### src/rtl/fft_pkg.sv
// Shared constants and index helpers for the 16-point FFT datapath.
// The twiddle ROM, the butterfly stages and the bit-reversal buffer all
// size their address arithmetic from these definitions.
package fft_pkg;

  localparam int FFT_POINTS = 16;
  localparam int FFT_LOG2   = 4;

  // Index of one sample inside a frame.
  typedef logic [FFT_LOG2-1:0] fft_idx_t;

  // Highest index in a frame; the counters wrap after it.
  localparam fft_idx_t FFT_LAST_IDX = fft_idx_t'(FFT_POINTS - 1);

  // Reverse the FFT_LOG2 address bits: bit i of the result is bit
  // (FFT_LOG2-1-i) of the argument.
  function automatic fft_idx_t bitrev(input fft_idx_t k);
    fft_idx_t r;
    r = '0;
    for (int i = 0; i < FFT_LOG2; i++) begin
      r[i] = k[FFT_LOG2-1-i];
    end
    return r;
  endfunction

endpackage

### src/rtl/fft_reg_bank.sv
// One frame of sample storage: FFT_POINTS words of N bits with a single
// synchronous write port and a single asynchronous read port. Contents
// are not reset; the owner tracks which words hold valid data.
module fft_reg_bank
  import fft_pkg::*;
#(
  parameter int N = 16
) (
  input  logic                clk,
  input  logic                we,
  input  logic [FFT_LOG2-1:0] waddr,
  input  logic [N-1:0]        wdata,
  input  logic [FFT_LOG2-1:0] raddr,
  output logic [N-1:0]        rdata
);

  logic [N-1:0] mem [FFT_POINTS];

  // Write one word on the rising edge when enabled.
  always_ff @(posedge clk) begin
    if (we) begin
      mem[waddr] <= wdata;
    end
  end

  // Read is a plain mux on the stored words, no clock involved.
  assign rdata = mem[raddr];

endmodule

### src/rtl/fft_bitrev_buf.sv
// Bit-reversal reorder buffer for the 16-point FFT.
// Samples arrive in natural order and are written into one of two register
// banks. Once a bank holds a whole frame it is marked full and drained in
// bit-reversed address order while the other bank fills, giving one sample
// per cycle sustained.
//
// Handshakes: on both sides a transfer happens in any cycle where valid and
// ready are both high at the rising clock edge. The input side (i_valid /
// o_ready) holds data until accepted; the output side (o_valid / i_ready)
// keeps o_data, o_index and o_last stable while o_valid is high and i_ready
// is low. o_ready and o_valid come from registered state only, so neither
// ready input has a combinational path to the opposite side.
module fft_bitrev_buf
  import fft_pkg::*;
#(
  parameter int N = 16
) (
  input  logic         i_clk,
  input  logic         i_rst,
  input  logic         i_valid,
  input  logic [N-1:0] i_data,
  output logic         o_ready,
  output logic         o_valid,
  output logic [N-1:0] o_data,
  output logic [3:0]   o_index,
  output logic         o_last,
  input  logic         i_ready
);

  // Frame-level state: which banks hold a full frame, and the write and
  // read cursors (bank select plus position within the frame).
  logic [1:0] bank_full;
  logic [1:0] bank_full_nxt;
  logic       wr_bank;
  logic       rd_bank;
  fft_idx_t   wr_cnt;
  fft_idx_t   rd_cnt;

  // Transfer qualifiers.
  logic       wr_fire;
  logic       rd_fire;
  logic       wr_wrap;
  logic       rd_wrap;

  // Bank ports.
  logic       we0;
  logic       we1;
  fft_idx_t   raddr;
  logic [N-1:0] rdata0;
  logic [N-1:0] rdata1;

  // The writer may use its bank only while that bank is not holding a
  // frame; the reader may use its bank only while it is. A write and a read
  // in the same cycle therefore always hit different banks.
  assign o_ready = !bank_full[wr_bank];
  assign o_valid = bank_full[rd_bank];

  assign wr_fire = i_valid && o_ready;
  assign rd_fire = o_valid && i_ready;
  assign wr_wrap = wr_fire && (wr_cnt == FFT_LAST_IDX);
  assign rd_wrap = rd_fire && (rd_cnt == FFT_LAST_IDX);

  assign we0   = wr_fire && !wr_bank;
  assign we1   = wr_fire &&  wr_bank;
  assign raddr = bitrev(rd_cnt);

  fft_reg_bank #(.N(N)) u_bank0 (
    .clk   (i_clk),
    .we    (we0),
    .waddr (wr_cnt),
    .wdata (i_data),
    .raddr (raddr),
    .rdata (rdata0)
  );

  fft_reg_bank #(.N(N)) u_bank1 (
    .clk   (i_clk),
    .we    (we1),
    .waddr (wr_cnt),
    .wdata (i_data),
    .raddr (raddr),
    .rdata (rdata1)
  );

  // Output side is purely combinational from the read cursor and banks.
  assign o_data  = rd_bank ? rdata1 : rdata0;
  assign o_index = rd_cnt;
  assign o_last  = o_valid && (rd_cnt == FFT_LAST_IDX);

  // Next full flags: completing a write frame sets its bank, completing a
  // read frame clears its bank. Both can happen in one cycle on different
  // banks.
  always_comb begin
    bank_full_nxt = bank_full;
    if (wr_wrap) begin
      bank_full_nxt[wr_bank] = 1'b1;
    end
    if (rd_wrap) begin
      bank_full_nxt[rd_bank] = 1'b0;
    end
  end

  // Register the flags and advance the cursors; reset drops any partial
  // frames on both sides.
  always_ff @(posedge i_clk) begin
    if (i_rst) begin
      bank_full <= '0;
      wr_bank   <= 1'b0;
      rd_bank   <= 1'b0;
      wr_cnt    <= '0;
      rd_cnt    <= '0;
    end else begin
      bank_full <= bank_full_nxt;
      if (wr_fire) begin
        wr_cnt <= wr_cnt + fft_idx_t'(1);
      end
      if (wr_wrap) begin
        wr_bank <= !wr_bank;
      end
      if (rd_fire) begin
        rd_cnt <= rd_cnt + fft_idx_t'(1);
      end
      if (rd_wrap) begin
        rd_bank <= !rd_bank;
      end
    end
  end

endmodule

### config.mk
export PLATFORM = asap7
export DESIGN_NAME = fft_bitrev_buf
export DESIGN_NICKNAME = d
export VERILOG_FILES = /design/src/rtl/fft_pkg.sv /design/src/rtl/fft_reg_bank.sv /design/src/rtl/fft_bitrev_buf.sv
export SDC_FILE = /design/constraint.sdc
export NUM_CORES = 1
export LEC_CHECK = 0
export BUFFER_PORTS_ARGS = -buffer_cell BUFx2_ASAP7_75t_R
export CAP_MARGIN = 10
export CORE_UTILIZATION = 40
export CORNER = WC
export CTS_CLUSTER_DIAMETER = 5
export CTS_CLUSTER_SIZE = 24
export DETAILED_ROUTE_END_ITERATION = 12
export GPL_TIMING_DRIVEN = 0
export PLACE_DENSITY = 0.6
export SYNTH_ARGS = -nofsm -noshare
export SYNTH_HDL_FRONTEND = slang
export SYNTH_HIERARCHICAL = 1
export SYNTH_MINIMUM_KEEP_SIZE = 0
export SYNTH_SLANG_ARGS = --single-unit
### constraint.sdc
# times in ps, capacitances in fF
create_clock -name i_clk -period 420 [get_ports i_clk]
set_input_delay 42 -clock i_clk [delete_from_list [all_inputs] [get_ports i_clk]]
set_output_delay 42 -clock i_clk [all_outputs]
set_load 10 [all_outputs]
* Word-level counts from Yosys, hierarchy flattened
Memories as Yosys holds them, arrays and structs flattened. A register that Yosys moved wholly into a read port is not among the register bits.
Cells that the tools add are included.
** Storage, ports and cells
- Input bits :: 20
- Memory bits (writable) :: 512
- Register bits after elaboration :: 12
- Word-level logic and storage cells :: 49
- Output and inout port bits :: 23
- Memories kept :: 2
** Operators by class
- Add/sub/neg operators :: 2
- Reduce and logical (&&, ||, !) cells :: 12
- $lt $le $gt $ge :: 4
- Equality and inequality tests :: 2
- Bitwise gates (word level) :: 3
- Mux-type cells :: 19
** Memories
- u_bank0.mem :: words 16, bits a word 16, rd ports 1, clocked after memory_dff 1, write ports 1, line fft_reg_bank.sv:17 : logic [N-1:0] mem [FFT_POINTS];
- u_bank1.mem :: words 16, bits a word 16, rd ports 1, clocked after memory_dff 1, write ports 1, line fft_reg_bank.sv:17
** Operators with widths (count)
- two-way mux 16 bit :: 1
- two-way mux 4 bit :: 4
- two-way mux 1 bit :: 10
- logical AND 1 bit :: 9
- adder 4 x 1 -> 4 bit, second input constant :: 2
- equality test 4 bit, second input constant :: 2
- less-than comparator 1 x 2 -> 1 bit, second input constant :: 2
- two-way mux 2 bit :: 2
- zero test 1 bit :: 3
- AND 2 bit :: 1
- demux 1 bit (select 1 bit) :: 2
- greater-or-equal comparator 1 bit, second input constant :: 2
- inverter 2 bit :: 1
- OR 2 bit :: 1

* Depth between registers and ports, before layout
Gate-level depths: netlist of run 1.
- Depth in word-level cells :: 8
- Depth in mapped cells :: 10
- Gate-level depth less buffers :: 7

* Hierarchy
Netlist of run 1, hierarchy kept.
** Modules (own cells, without submodules)
- fft_reg_bank :: times used 2, sequential area each 74.650 um2, cells an instance 1350, area each 174.887 um2
- fft_bitrev_buf :: times used 1, sequential area each 3.499 um2, cells an instance 108, area each 12.320 um2

* Worst setup path before layout of run 1
No wires, ideal clock.
- Kind :: reg2out
- Start point :: register o_index[2] (netlist name)
- End point :: output port o_data[3]
- Buffers on the path :: 3
- Stages on the path, launching flop included :: 11
- Setup slack :: -198.0 ps
- Required time :: 378.0 ps
- Data arrival time :: 576.0 ps
- Cell sequence :: DFFHQNx1 -> INVx1 -> BUFx6f -> BUFx12f -> BUFx6f -> NAND2x1 -> OA211x2 -> OA33x2 -> AND2x4 -> AND2x2 -> AO21x1
** RTL lines
- end: declaration :: line fft_bitrev_buf.sv:24 : output logic [N-1:0] o_data,

==> results.py, run 1 <==
metrics = {
    "run_status": {
        "outcome": "finished with violations",
        "violations": "setup timing",
    },
    "sta": {
        "hold_violations": 0,
        "worst_pin_slew_ps": 173.1,
        "timing.final.max_slew_violations": 0,
        "setup_violations": 411,
        "fin_tns_setup_ps": -11770,
        "fin_worst_skew_ps": 15.04,
        "rsz0062_at_grt": "yes",
        "fmax_mhz": 1380,
        "setup_slack_ps": -304.6,
        "relSlewSlack_pct": 45.90,
        "min_period_ps": 724.6,
        "hold_ws_ps": 12.76,
        "fin_crit_sh_pct": 172.5,
    },
    "critical_path": {
        "critical_path.max_fanout": 6,
        "reg2reg_to": "rd_bank$_SDFFE_PP0P_",
        "cp-end-kind": "output port",
        "path_class": "flip-flop to output port",
        "crit_buf_inv": 5,
        "crit_cells": 11,
        "crit_path_start_kind": "flip-flop",
        "reg2regPathDepth": 19,
        "cp_cell_sequence": "INVx3 > BUFx12f > BUFx12f > BUFx12f > NAND2x1 > OA211x2 > OA33x2 > AND2x4 > AND2x2 > AO21x2 > BUFx6f",
        "r2r-start": "o_index[2]$_SDFFE_PP0P_",
        "critPathMaxStageDelay_ps": 89,
        "crit_family": "compound AO/OA/AOI/OAI gates",
        "cp.required_ps": 378,
        "crit_start": "o_index[2]$_SDFFE_PP0P_",
        "cpMostUsedCell": "BUFx12f",
        "r2r_slack_ps": -275,
        "cp.arrival_ps": 683,
        "cp_slowest_cell": "DFFHQNx1",
        "endpoint": "o_data[11]",
    },
    "detailed_routing": {
        "drc_errors": 0,
        "vias": 27460,
        "firstDrtPassIters": 7,
        "post_drt_wl_per_cell_um": 3.237,
        "totalWireLength_um": 11290,
        "viasPerCell": 7.871,
        "ant_nets": 0,
        "drtIter0Drc": 681,
    },
    "die": {
        "pin_count": 43,
        "fp.dieW_um": 32.09,
        "row_count": 111,
        "core_um2": 899.8,
        "fp.dieH_um": 32.09,
        "initial_core_util_pct": 40.24,
        "die-area_um2": 1030,
    },
    "yosys": {
        "syn_inst": 2808,
        "syn-cell-area_um2": 362.1,
        "synth.largest_area_cell": "DFFHQNx1",
        "synthArstFlopShare_pct": 0,
        "synth_common_cells": "NAND2x1 (587), DFFHQNx1 (524), OA21x2 (322)",
        "ys_seq_area_share_pct": 42.20,
        "synth_most_common_cell": "NAND2x1",
        "yosys_warnings": 34,
        "synth_top_area_share_pct": 42.20,
        "yosysUniqueCellTypes": 32,
        "synth_area_leaders": "DFFHQNx1 (42%), NAND2x1 (14%), OA21x2 (9.1%)",
        "ys.flop_type": "DFFHQNx1",
        "avgSynthCellArea_um2": 0.1290,
        "synth_nets": 2828,
        "synth-seq-cells": 524,
    },
    "job": {
        "drv_cap": 0,
    },
    "cts": {
        "clkSinkCount": 524,
        "cts_buffers": 86,
        "htree_levels": 3,
        "clk_pin_slew_ps": 16,
        "cts_tree": "done",
        "cts-root-buf": "BUFx8",
        "clk_path_buf_depth": 3,
        "insertion_delay_ps": 148,
    },
    "layout": {
        "postLayoutCellArea_um2": 469.6,
        "syn_to_final_growth_pct": 29.69,
        "fill_cells": 4181,
        "drive_above_1_share_pct": 53.22,
        "num-nets-final": 3161,
        "diodes": 0,
    },
    "power": {
        "p_leak_nw": 7607,
        "power_density_nw_per_um2": 7989,
        "p_total_mw": 3.752,
        "peakVddDrop_v": 0.003210,
    },
    "placement": {
        "placed_area_um2": 373.8,
        "finalWeightedCongestion": 0.6330,
        "dpl.hpwl_um": 7652,
        "portBuffers": 42,
    },
    "min_path": {
        "min_path_type": "primary input to flip-flop",
    },
    "grt": {
        "track_usage_pct": 12.56,
        "grt.overflow.total": 0,
        "grt_max_degree": 15,
        "grt_pass1_vias": 24010,
        "grt_first_pass_wirelength_um": 15480,
    },
}
stage by stage:
step	cells	setup WS (ps)	utilization, %
4_1_cts	3407	-306.6	49.09
3_5_place_dp	3128	-216.5	41.55
3_3_place_gp	3128	-219.0	41.55
2_1_floorplan	2808	-121.0	-
5_1_grt	3489	-322.9	52.19
6_report	3489	-304.6	52.19
flip-flops by register name, summed over array words and instances, names as in the netlist:
signal	flops
wr_bank	1
u_bank1/mem	256
bank_full	2
wr_cnt	4
o_index	4
rd_bank	1
u_bank0/mem	256
cell type report:
| class | count | area [um2] | area share, % |
|---|---|---|---|
| clock inverter | 38 | 6.853 | 1.459 |
| tap | 278 | 8.106 | 1.726 |
| timing repair buffer | 246 | 27.64 | 5.887 |
| sequential | 524 | 152.8 | 32.54 |
| clock buffer | 120 | 34.53 | 7.352 |
| multi-input combinational | 1757 | 192.9 | 41.08 |
| buffer | 242 | 34.00 | 7.240 |
| inverter | 284 | 12.77 | 2.720 |
per-layer routing:
layer	vias to the layer above	track usage (%)	wire, um
M1	10040	-	-
M2	15300	27.86	4014
M3	1880	27.10	5810
M4	237	3.216	1152
M5	2	2.602	313
M6	0	0	3
M7	-	0	0
cells by family after synthesis:
family	after synthesis	share of synthesized area, %
buffers and inverters	527	9.881
flip-flops	524	42.20
XOR/XNOR	2	0.08858
AO/OA/AOI/OAI	867	25.55
AND/OR/NAND/NOR	888	22.28
worst register-to-register path: stages, from the launching register on:
cell and delay, ps:
DFFHQNx1 89, BUFx2 41, BUFx3 26, BUFx3 25, BUFx3 25, BUFx3 26
BUFx3 26, BUFx3 27, BUFx3 27, BUFx3 26, BUFx3 27, OR4x1 62
AOI211x1 39, BUFx3 39, BUFx3 23, BUFx3 22, BUFx3 23, BUFx6f 22
AND3x1 43, OA21x2 36
report_power, final:
group / internal (mW) / switching [mW]
combinational: 0.172 / 0.153
sequential: 1.29 / 0.0576
clock: 1.41 / 0.664
total: 2.87 / 0.875
cell usage in the layout (no fill, tap or decap), types with 65 or more instances in the layout:
cell type and instances:
NOR2x2 65, OA211x2 259, BUFx16f 80, BUFx6f 141, NAND2x2 236, INVx1 270, DFFHQNx1 524, NOR2x1 130
AO21x1 197, NAND2x1 351, BUFx3 70, BUFx12f 74, OA21x2 322, BUFx2 194
worst min path at each step:
stage / start / to / slack, ps / depth (start not counted)
after floorplan: i_rst / bank_full[0]$_SDFF_PP0_ / 35 / 1
after global placement: i_rst / bank_full[0]$_SDFF_PP0_ / 71 / 2
after detailed placement: i_rst / bank_full[0]$_SDFF_PP0_ / 71 / 2
after CTS: i_ready / o_index[3]$_SDFFE_PP0P_ / 0.8 / 6
after global routing: i_data[15] / u_bank1/mem[7][15]$_DFFE_PP_ / 3 / 3
final: i_data[15] / u_bank1/mem[7][15]$_DFFE_PP_ / 13 / 3
repair_timing:
action | 4_1_cts | 5_1_grt
setup endpoints to repair | 525 | 499
pin swaps | 23 | 33
gates cloned | 37 | 28
setup buffers | 59 | 59
hold buffers | 25 | 0
resized for setup | 401 | 432
endpoints found under the hold margin | 203 | 0
Power figures use the tool's default switching activity.
==> run 2, diff against run 1 <==
--- a/config.mk
+++ b/config.mk
@@ -13,7 +13,8 @@
 export CTS_CLUSTER_SIZE = 24
 export DETAILED_ROUTE_END_ITERATION = 12
 export GPL_TIMING_DRIVEN = 0
-export PLACE_DENSITY = 0.6
+export PLACE_DENSITY = 0.58
+export REMOVE_ABC_BUFFERS = 1
 export SYNTH_ARGS = -nofsm -noshare
 export SYNTH_HDL_FRONTEND = slang
 export SYNTH_HIERARCHICAL = 1
==> constraint.sdc (replaced) <==
# times in ps, capacitances in fF
create_clock -name i_clk -period 880 [get_ports i_clk]
set_input_delay 88 -clock i_clk [delete_from_list [all_inputs] [get_ports i_clk]]
set_output_delay 88 -clock i_clk [all_outputs]
set_load 10 [all_outputs]
==> results.py, run 2 (same netlist as run 1, synthesis figures left out) <==
metrics = {
    "sta": {
        "relSlewSlack_pct": 8.418,
        "min_period_ps": 855.2,
        "worst_pin_slew_ps": 293.1,
        "setup_slack_ps": 24.81,
        "fin_crit_sh_pct": 97.18,
        "timing.final.max_slew_violations": 0,
        "fmax_mhz": 1169,
        "hold_violations": 0,
        "setup_violations": 0,
        "fin_worst_skew_ps": 14.21,
        "rsz0062_at_grt": "no",
    },
    "cts": {
        "clk_path_buf_depth": 3,
        "insertion_delay_ps": 142,
        "clkSinkCount": 524,
        "cts_tree": "done",
        "htree_levels": 3,
        "clk_pin_slew_ps": 16,
        "cts-root-buf": "BUFx8",
        "cts_buffers": 79,
    },
    "power": {
        "peakVddDrop_v": 0.001820,
        "power_density_nw_per_um2": 4148,
        "p_leak_nw": 5767,
    },
    "grt": {
        "grt_first_pass_wirelength_um": 11750,
        "grt_max_degree": 48,
        "grt.overflow.total": 0,
        "grt_pass1_vias": 21400,
        "track_usage_pct": 8.958,
    },
    "layout": {
        "diodes": 0,
        "fill_cells": 4217,
        "drive_above_1_share_pct": 35.30,
        "syn_to_final_growth_pct": 11.42,
        "top_regs": "u_bank0/mem (256), u_bank1/mem (256)",
        "multiInputGateArea_um2": 173.6,
        "final_cell_mix": "NAND2x1 (585), DFFHQNx1 (524), OA21x2 (322)",
        "mostFrequentLayoutCell": "NAND2x1",
        "seqCellArea_um2": 152.8,
        "num-nets-final": 2795,
        "fin_cells": 3119,
    },
    "die": {
        "initial_core_util_pct": 40.24,
        "fp.dieH_um": 32.09,
        "core_um2": 899.8,
        "row_count": 111,
        "die-area_um2": 1030,
        "pin_count": 43,
        "fp.dieW_um": 32.09,
    },
    "placement": {
        "dpl.hpwl_um": 4882,
        "portBuffers": 42,
        "preCtsSetupSlack_ps": 156.0,
        "placed_cells": 2965,
        "finalWeightedCongestion": 0.5565,
    },
    "detailed_routing": {
        "wl_m4_um": 590,
        "top_layer": "M5",
        "m3_length_um": 3713,
        "viasPerCell": 7.638,
        "ant_nets": 0,
        "drtIter0Drc": 539,
        "drc_errors": 0,
        "post_drt_wl_per_cell_um": 2.522,
        "drt-m2-wl_um": 3380,
        "firstDrtPassIters": 4,
        "vias": 23820,
        "totalWireLength_um": 7865,
    },
    "job": {
        "drv_cap": 0,
    },
    "min_path": {
        "min_path_type": "primary input to flip-flop",
    },
    "critical_path": {
        "critical_path.max_fanout": 47,
        "crit_path_start_kind": "flip-flop",
        "cp_cell_sequence": "INVx4 > BUFx16f > BUFx16f > INVx5 > BUFx16f > OA211x2 > OA33x2 > AND2x4 > AO21x1 > BUFx2",
        "path_class": "flip-flop to output port",
        "cp-end-kind": "output port",
        "cp.arrival_ps": 767,
        "r2r_slack_ps": 261,
        "cp.required_ps": 792,
        "cp_slowest_cell": "DFFHQNx1",
        "cpMostUsedCell": "BUFx16f",
        "critPathMaxStageDelay_ps": 93,
    },
    "run_status": {
        "outcome": "finished clean",
    },
}
run 2: changes by cell type in the layout (fill, tap and decap cells not counted), moves of 12 or more:
cell     previous run  this run
AO21x1            197       213
AO21x2             16         0
BUFx12f            74         2
BUFx16f            80        92
BUFx2             194        54
BUFx3              70         0
BUFx4f             26         8
BUFx6f            141        61
NAND2x1           351       585
NAND2x2           236         2
NOR2x1            130       195
NOR2x2             65         0
run 2: final cells by class:
cell class                 count  share of cell area, %
clock inverter                31                  1.341
clock buffer                 116                  7.918
tap                          278                  2.009
inverter                     284                  3.126
multi-input combinational   1757                  43.04
timing repair buffer         129                  4.694
sequential                   524                  37.87
run 2: repair_timing:
item / 4_1_cts / 5_1_grt
hold endpoints to repair: 5 / 0
setup buffers: 1 / 0
hold buffers: 4 / 0
setup endpoints to repair: 1 / 10
cloned: 0 / 0
gates resized for setup: 0 / 4
run 2: layer usage:
layer	up-vias	track usage (%)
M7	-	0
M6	0	0
M5	0	1.899
M4	144	1.858
M3	1074	17.80
M2	13300	22.08
M1	9304	-
run 2: worst paths after layout:
check / from / end / cells after the start
worst min-delay path: i_ready / o_index[3]$_SDFFE_PP0P_ / 4
worst min register to register: o_index[2]$_SDFFE_PP0P_ / o_index[2]$_SDFFE_PP0P_ / 1
worst max-delay path: o_index[3]$_SDFFE_PP0P_ / o_data[4] / 10
worst max register to register: wr_cnt[3]$_SDFFE_PP0P_ / u_bank0/mem[10][15]$_DFFE_PP_ / 7
run 2: where the power goes:
part / internal, mW / leakage (nW) / switching [mW] / total, mW
registers: 0.614 / 1730 / 0.0231 / 0.638
clock network: 0.615 / 746 / 0.292 / 0.907
logic: 0.0649 / 3290 / 0.0599 / 0.128
total: 1.29 / 5770 / 0.375 / 1.67
run 2: metrics by stage:
| step | TNS [ps] | total power, mW | instance area (um2) | hold WS, ps | utilization, % |
|---|---|---|---|---|---|
| floorplan | -46863 | 0.7503 | 338.8 | 80.06 | - |
| global placement | -59627 | 0.7769 | 349.9 | 82.90 | 38.89 |
| detailed placement | 0 | 0.7802 | 365.3 | 96.27 | 40.60 |
| CTS | 0 | 1.683 | 403.0 | 5.537 | 44.79 |
| global route | 0 | 1.713 | 403.4 | 5.984 | 44.84 |
| finish | 0 | 1.674 | 403.4 | 15.64 | 44.84 |
run 2: critical path: cells and delay by family, from the launching register on:
family,cells,cell delay [ps]
buf+inv,6,268
simple gates,1,37
flops,1,93
compound gates,3,181
==> run 3, diff against run 2 <==
--- a/config.mk
+++ b/config.mk
@@ -7,13 +7,13 @@
 export LEC_CHECK = 0
 export BUFFER_PORTS_ARGS = -buffer_cell BUFx2_ASAP7_75t_R
 export CAP_MARGIN = 10
-export CORE_UTILIZATION = 40
+export CORE_UTILIZATION = 50
 export CORNER = WC
 export CTS_CLUSTER_DIAMETER = 5
 export CTS_CLUSTER_SIZE = 24
 export DETAILED_ROUTE_END_ITERATION = 12
 export GPL_TIMING_DRIVEN = 0
-export PLACE_DENSITY = 0.58
+export PLACE_DENSITY = 0.69
 export REMOVE_ABC_BUFFERS = 1
 export SYNTH_ARGS = -nofsm -noshare
 export SYNTH_HDL_FRONTEND = slang
==> results.py, run 3 (same netlist as run 1, synthesis figures left out) <==
metrics = {
    "critical_path": {
        "cp.arrival_ps": 771,
        "critPathMaxStageDelay_ps": 122,
        "crit_start": "o_index[2]$_SDFFE_PP0P_",
        "endpoint": "o_data[15]",
        "crit_path_start_kind": "flip-flop",
        "reg2regPathDepth": 7,
        "critical_path.max_fanout": 41,
        "path_class": "flip-flop to output port",
        "reg2reg_to": "u_bank0/mem[10][10]$_DFFE_PP_",
        "cp-end-kind": "output port",
        "cp_slowest_cell": "DFFHQNx2",
        "cp.required_ps": 792,
        "r2r_slack_ps": 252,
        "cp_cell_sequence": "INVx6 > BUFx2 > BUFx16f > BUFx16f > BUFx16f > NAND2x1 > OA211x2 > OA33x2 > AND2x4 > AO21x1 > BUFx2",
        "r2r-start": "wr_cnt[3]$_SDFFE_PP0P_",
        "cpMostUsedCell": "BUFx16f",
    },
    "grt": {
        "grt_first_pass_wirelength_um": 11440,
        "track_usage_pct": 10.61,
        "grt_pass1_vias": 21790,
        "grt_max_degree": 45,
        "grt.overflow.total": 0,
    },
    "layout": {
        "top_regs": "u_bank0/mem (256), u_bank1/mem (256)",
        "mostFrequentLayoutCell": "NAND2x1",
        "multiInputGateArea_um2": 173.5,
        "num-nets-final": 2787,
        "seqCellArea_um2": 152.8,
        "drive_above_1_share_pct": 34.74,
        "fill_cells": 3503,
        "diodes": 0,
        "postLayoutCellArea_um2": 394.4,
        "syn_to_final_growth_pct": 8.923,
        "final_cell_mix": "NAND2x1 (587), DFFHQNx1 (523), OA21x2 (322)",
        "final_util_pct": 54.98,
    },
    "power": {
        "p_leak_nw": 5603,
        "power_density_nw_per_um2": 3874,
        "p_sw_share_pct": 22.40,
        "internal-power_mw": 1.180,
        "p_clk_share_pct": 49.9,
        "peakVddDrop_v": 0.002178,
        "p_total_mw": 1.528,
        "comb_power_share_pct": 8.3,
        "power_frac_seq_pct": 41.8,
        "p_switching_mw": 0.3422,
    },
    "detailed_routing": {
        "vias": 23710,
        "firstDrtPassIters": 4,
        "drtIter0Drc": 680,
        "post_drt_wl_per_cell_um": 2.446,
        "ant_nets": 0,
        "drt-m2-wl_um": 2970,
        "totalWireLength_um": 7499,
        "viasPerCell": 7.734,
        "m3_length_um": 3622,
        "drc_errors": 0,
        "wl_m4_um": 741,
    },
    "cts": {
        "htree_levels": 3,
        "clk_pin_slew_ps": 15,
        "clk_path_buf_depth": 3,
        "cts-root-buf": "BUFx8",
        "cts_buffers": 69,
        "cts_tree": "done",
        "insertion_delay_ps": 133,
        "clkSinkCount": 524,
    },
    "die": {
        "row_count": 99,
        "core_um2": 717.4,
        "pin_count": 43,
        "fp.dieH_um": 28.91,
        "initial_core_util_pct": 50.47,
        "die-area_um2": 835.8,
        "fp.dieW_um": 28.91,
    },
    "placement": {
        "finalWeightedCongestion": 0.5709,
        "dpl.hpwl_um": 4672,
        "placed_area_um2": 364.2,
        "preCtsSetupSlack_ps": 124.2,
        "portBuffers": 42,
    },
    "sta": {
        "setup_violations": 0,
        "fmax_mhz": 1164,
        "relSlewSlack_pct": 4.714,
        "timing.final.max_slew_violations": 0,
        "setup_slack_ps": 20.95,
        "fin_tns_setup_ps": 0,
        "min_period_ps": 859.0,
        "hold_violations": 0,
        "rsz0062_at_grt": "no",
        "fin_crit_sh_pct": 97.62,
        "worst_pin_slew_ps": 304.9,
        "fin_worst_skew_ps": 11.07,
    },
    "job": {
        "drv_cap": 0,
    },
    "run_status": {
        "outcome": "finished clean",
    },
    "min_path": {
        "min_path_type": "primary input to flip-flop",
    },
}
==> run 3: cell count changes in the layout (fill, tap and decap cells not counted), sizes merged <==
| cell | delta |
|---|---|
| BUF | -18 |
| CKINVDC | -6 |
| INV | +1 |
==> run 3: how the worst min path moves through the flow <==
stage / endpoint / startpoint / cells past startpoint
floorplan: o_index[2]$_SDFFE_PP0P_ / o_index[2]$_SDFFE_PP0P_ / 1
global route: o_index[2]$_SDFFE_PP0P_ / i_rst / 4
detailed placement: u_bank0/mem[12][15]$_DFFE_PP_ / u_bank0/mem[12][15]$_DFFE_PP_ / 2
CTS: o_index[2]$_SDFFE_PP0P_ / i_rst / 4
global placement: o_index[2]$_SDFFE_PP0P_ / o_index[2]$_SDFFE_PP0P_ / 1
finish: o_index[2]$_SDFFE_PP0P_ / i_rst / 4
==> run 3: critical path, delay by kind of cell (launching register included) <==
family,cells,cell delay [ps]
AND/OR/NAND/NOR,2,52
flip-flops,1,122
AO/OA/AOI/OAI,3,158
buffers and inverters,6,258
==> run 3: area by class of cell <==
cell class | instances | area share, %
Multi-Input combinational cell | 1757 | 43.99
Clock inverter | 24 | 0.8022
Timing Repair Buffer | 129 | 4.680
Sequential cell | 524 | 38.75
Clock buffer | 98 | 6.713
Tap cell | 248 | 1.834
Inverter | 284 | 3.201
Timing Repair inverter | 2 | 0.02957
==> run 3: power groups by stage <==
stage	Combinational, mW	Sequential, mW	Clock, mW
2_1_floorplan	0.100	0.650	0
3_3_place_gp	0.123	0.652	0
3_5_place_dp	0.126	0.652	0
4_1_cts	0.127	0.639	0.767
5_1_grt	0.133	0.640	0.789
6_report	0.127	0.639	0.762
==> run 3: what timing repair did <==
| action | 4_1_cts | 5_1_grt |
|---|---|---|
| hold buffers | 3 | 0 |
| cloned | 1 | 1 |
| setup buffers | 2 | 1 |
| gates resized for setup | 3 | 1 |
| hold endpoints to repair | 4 | 0 |
| setup endpoints to repair | 5 | 10 |
==> run 3: through the flow <==
| step | std cells | hold slack, ps |
|---|---|---|
| CTS | 3064 | 11.05 |
| detailed placement | 2936 | 96.84 |
| floorplan | 2565 | 80.06 |
| global placement | 2855 | 82.22 |
| finish | 3066 | 21.69 |
| global route | 3066 | 17.19 |
==> run 3: per-layer routing <==
layer	global-route usage (%)	part of all wire, %	vias to the layer above
M7	0	0	-
M6	0	0	0
M5	2.310	2.2	0
M4	2.584	9.9	155
M3	21.52	48	1322
M2	25.29	40	12960
M1	-	-	9273
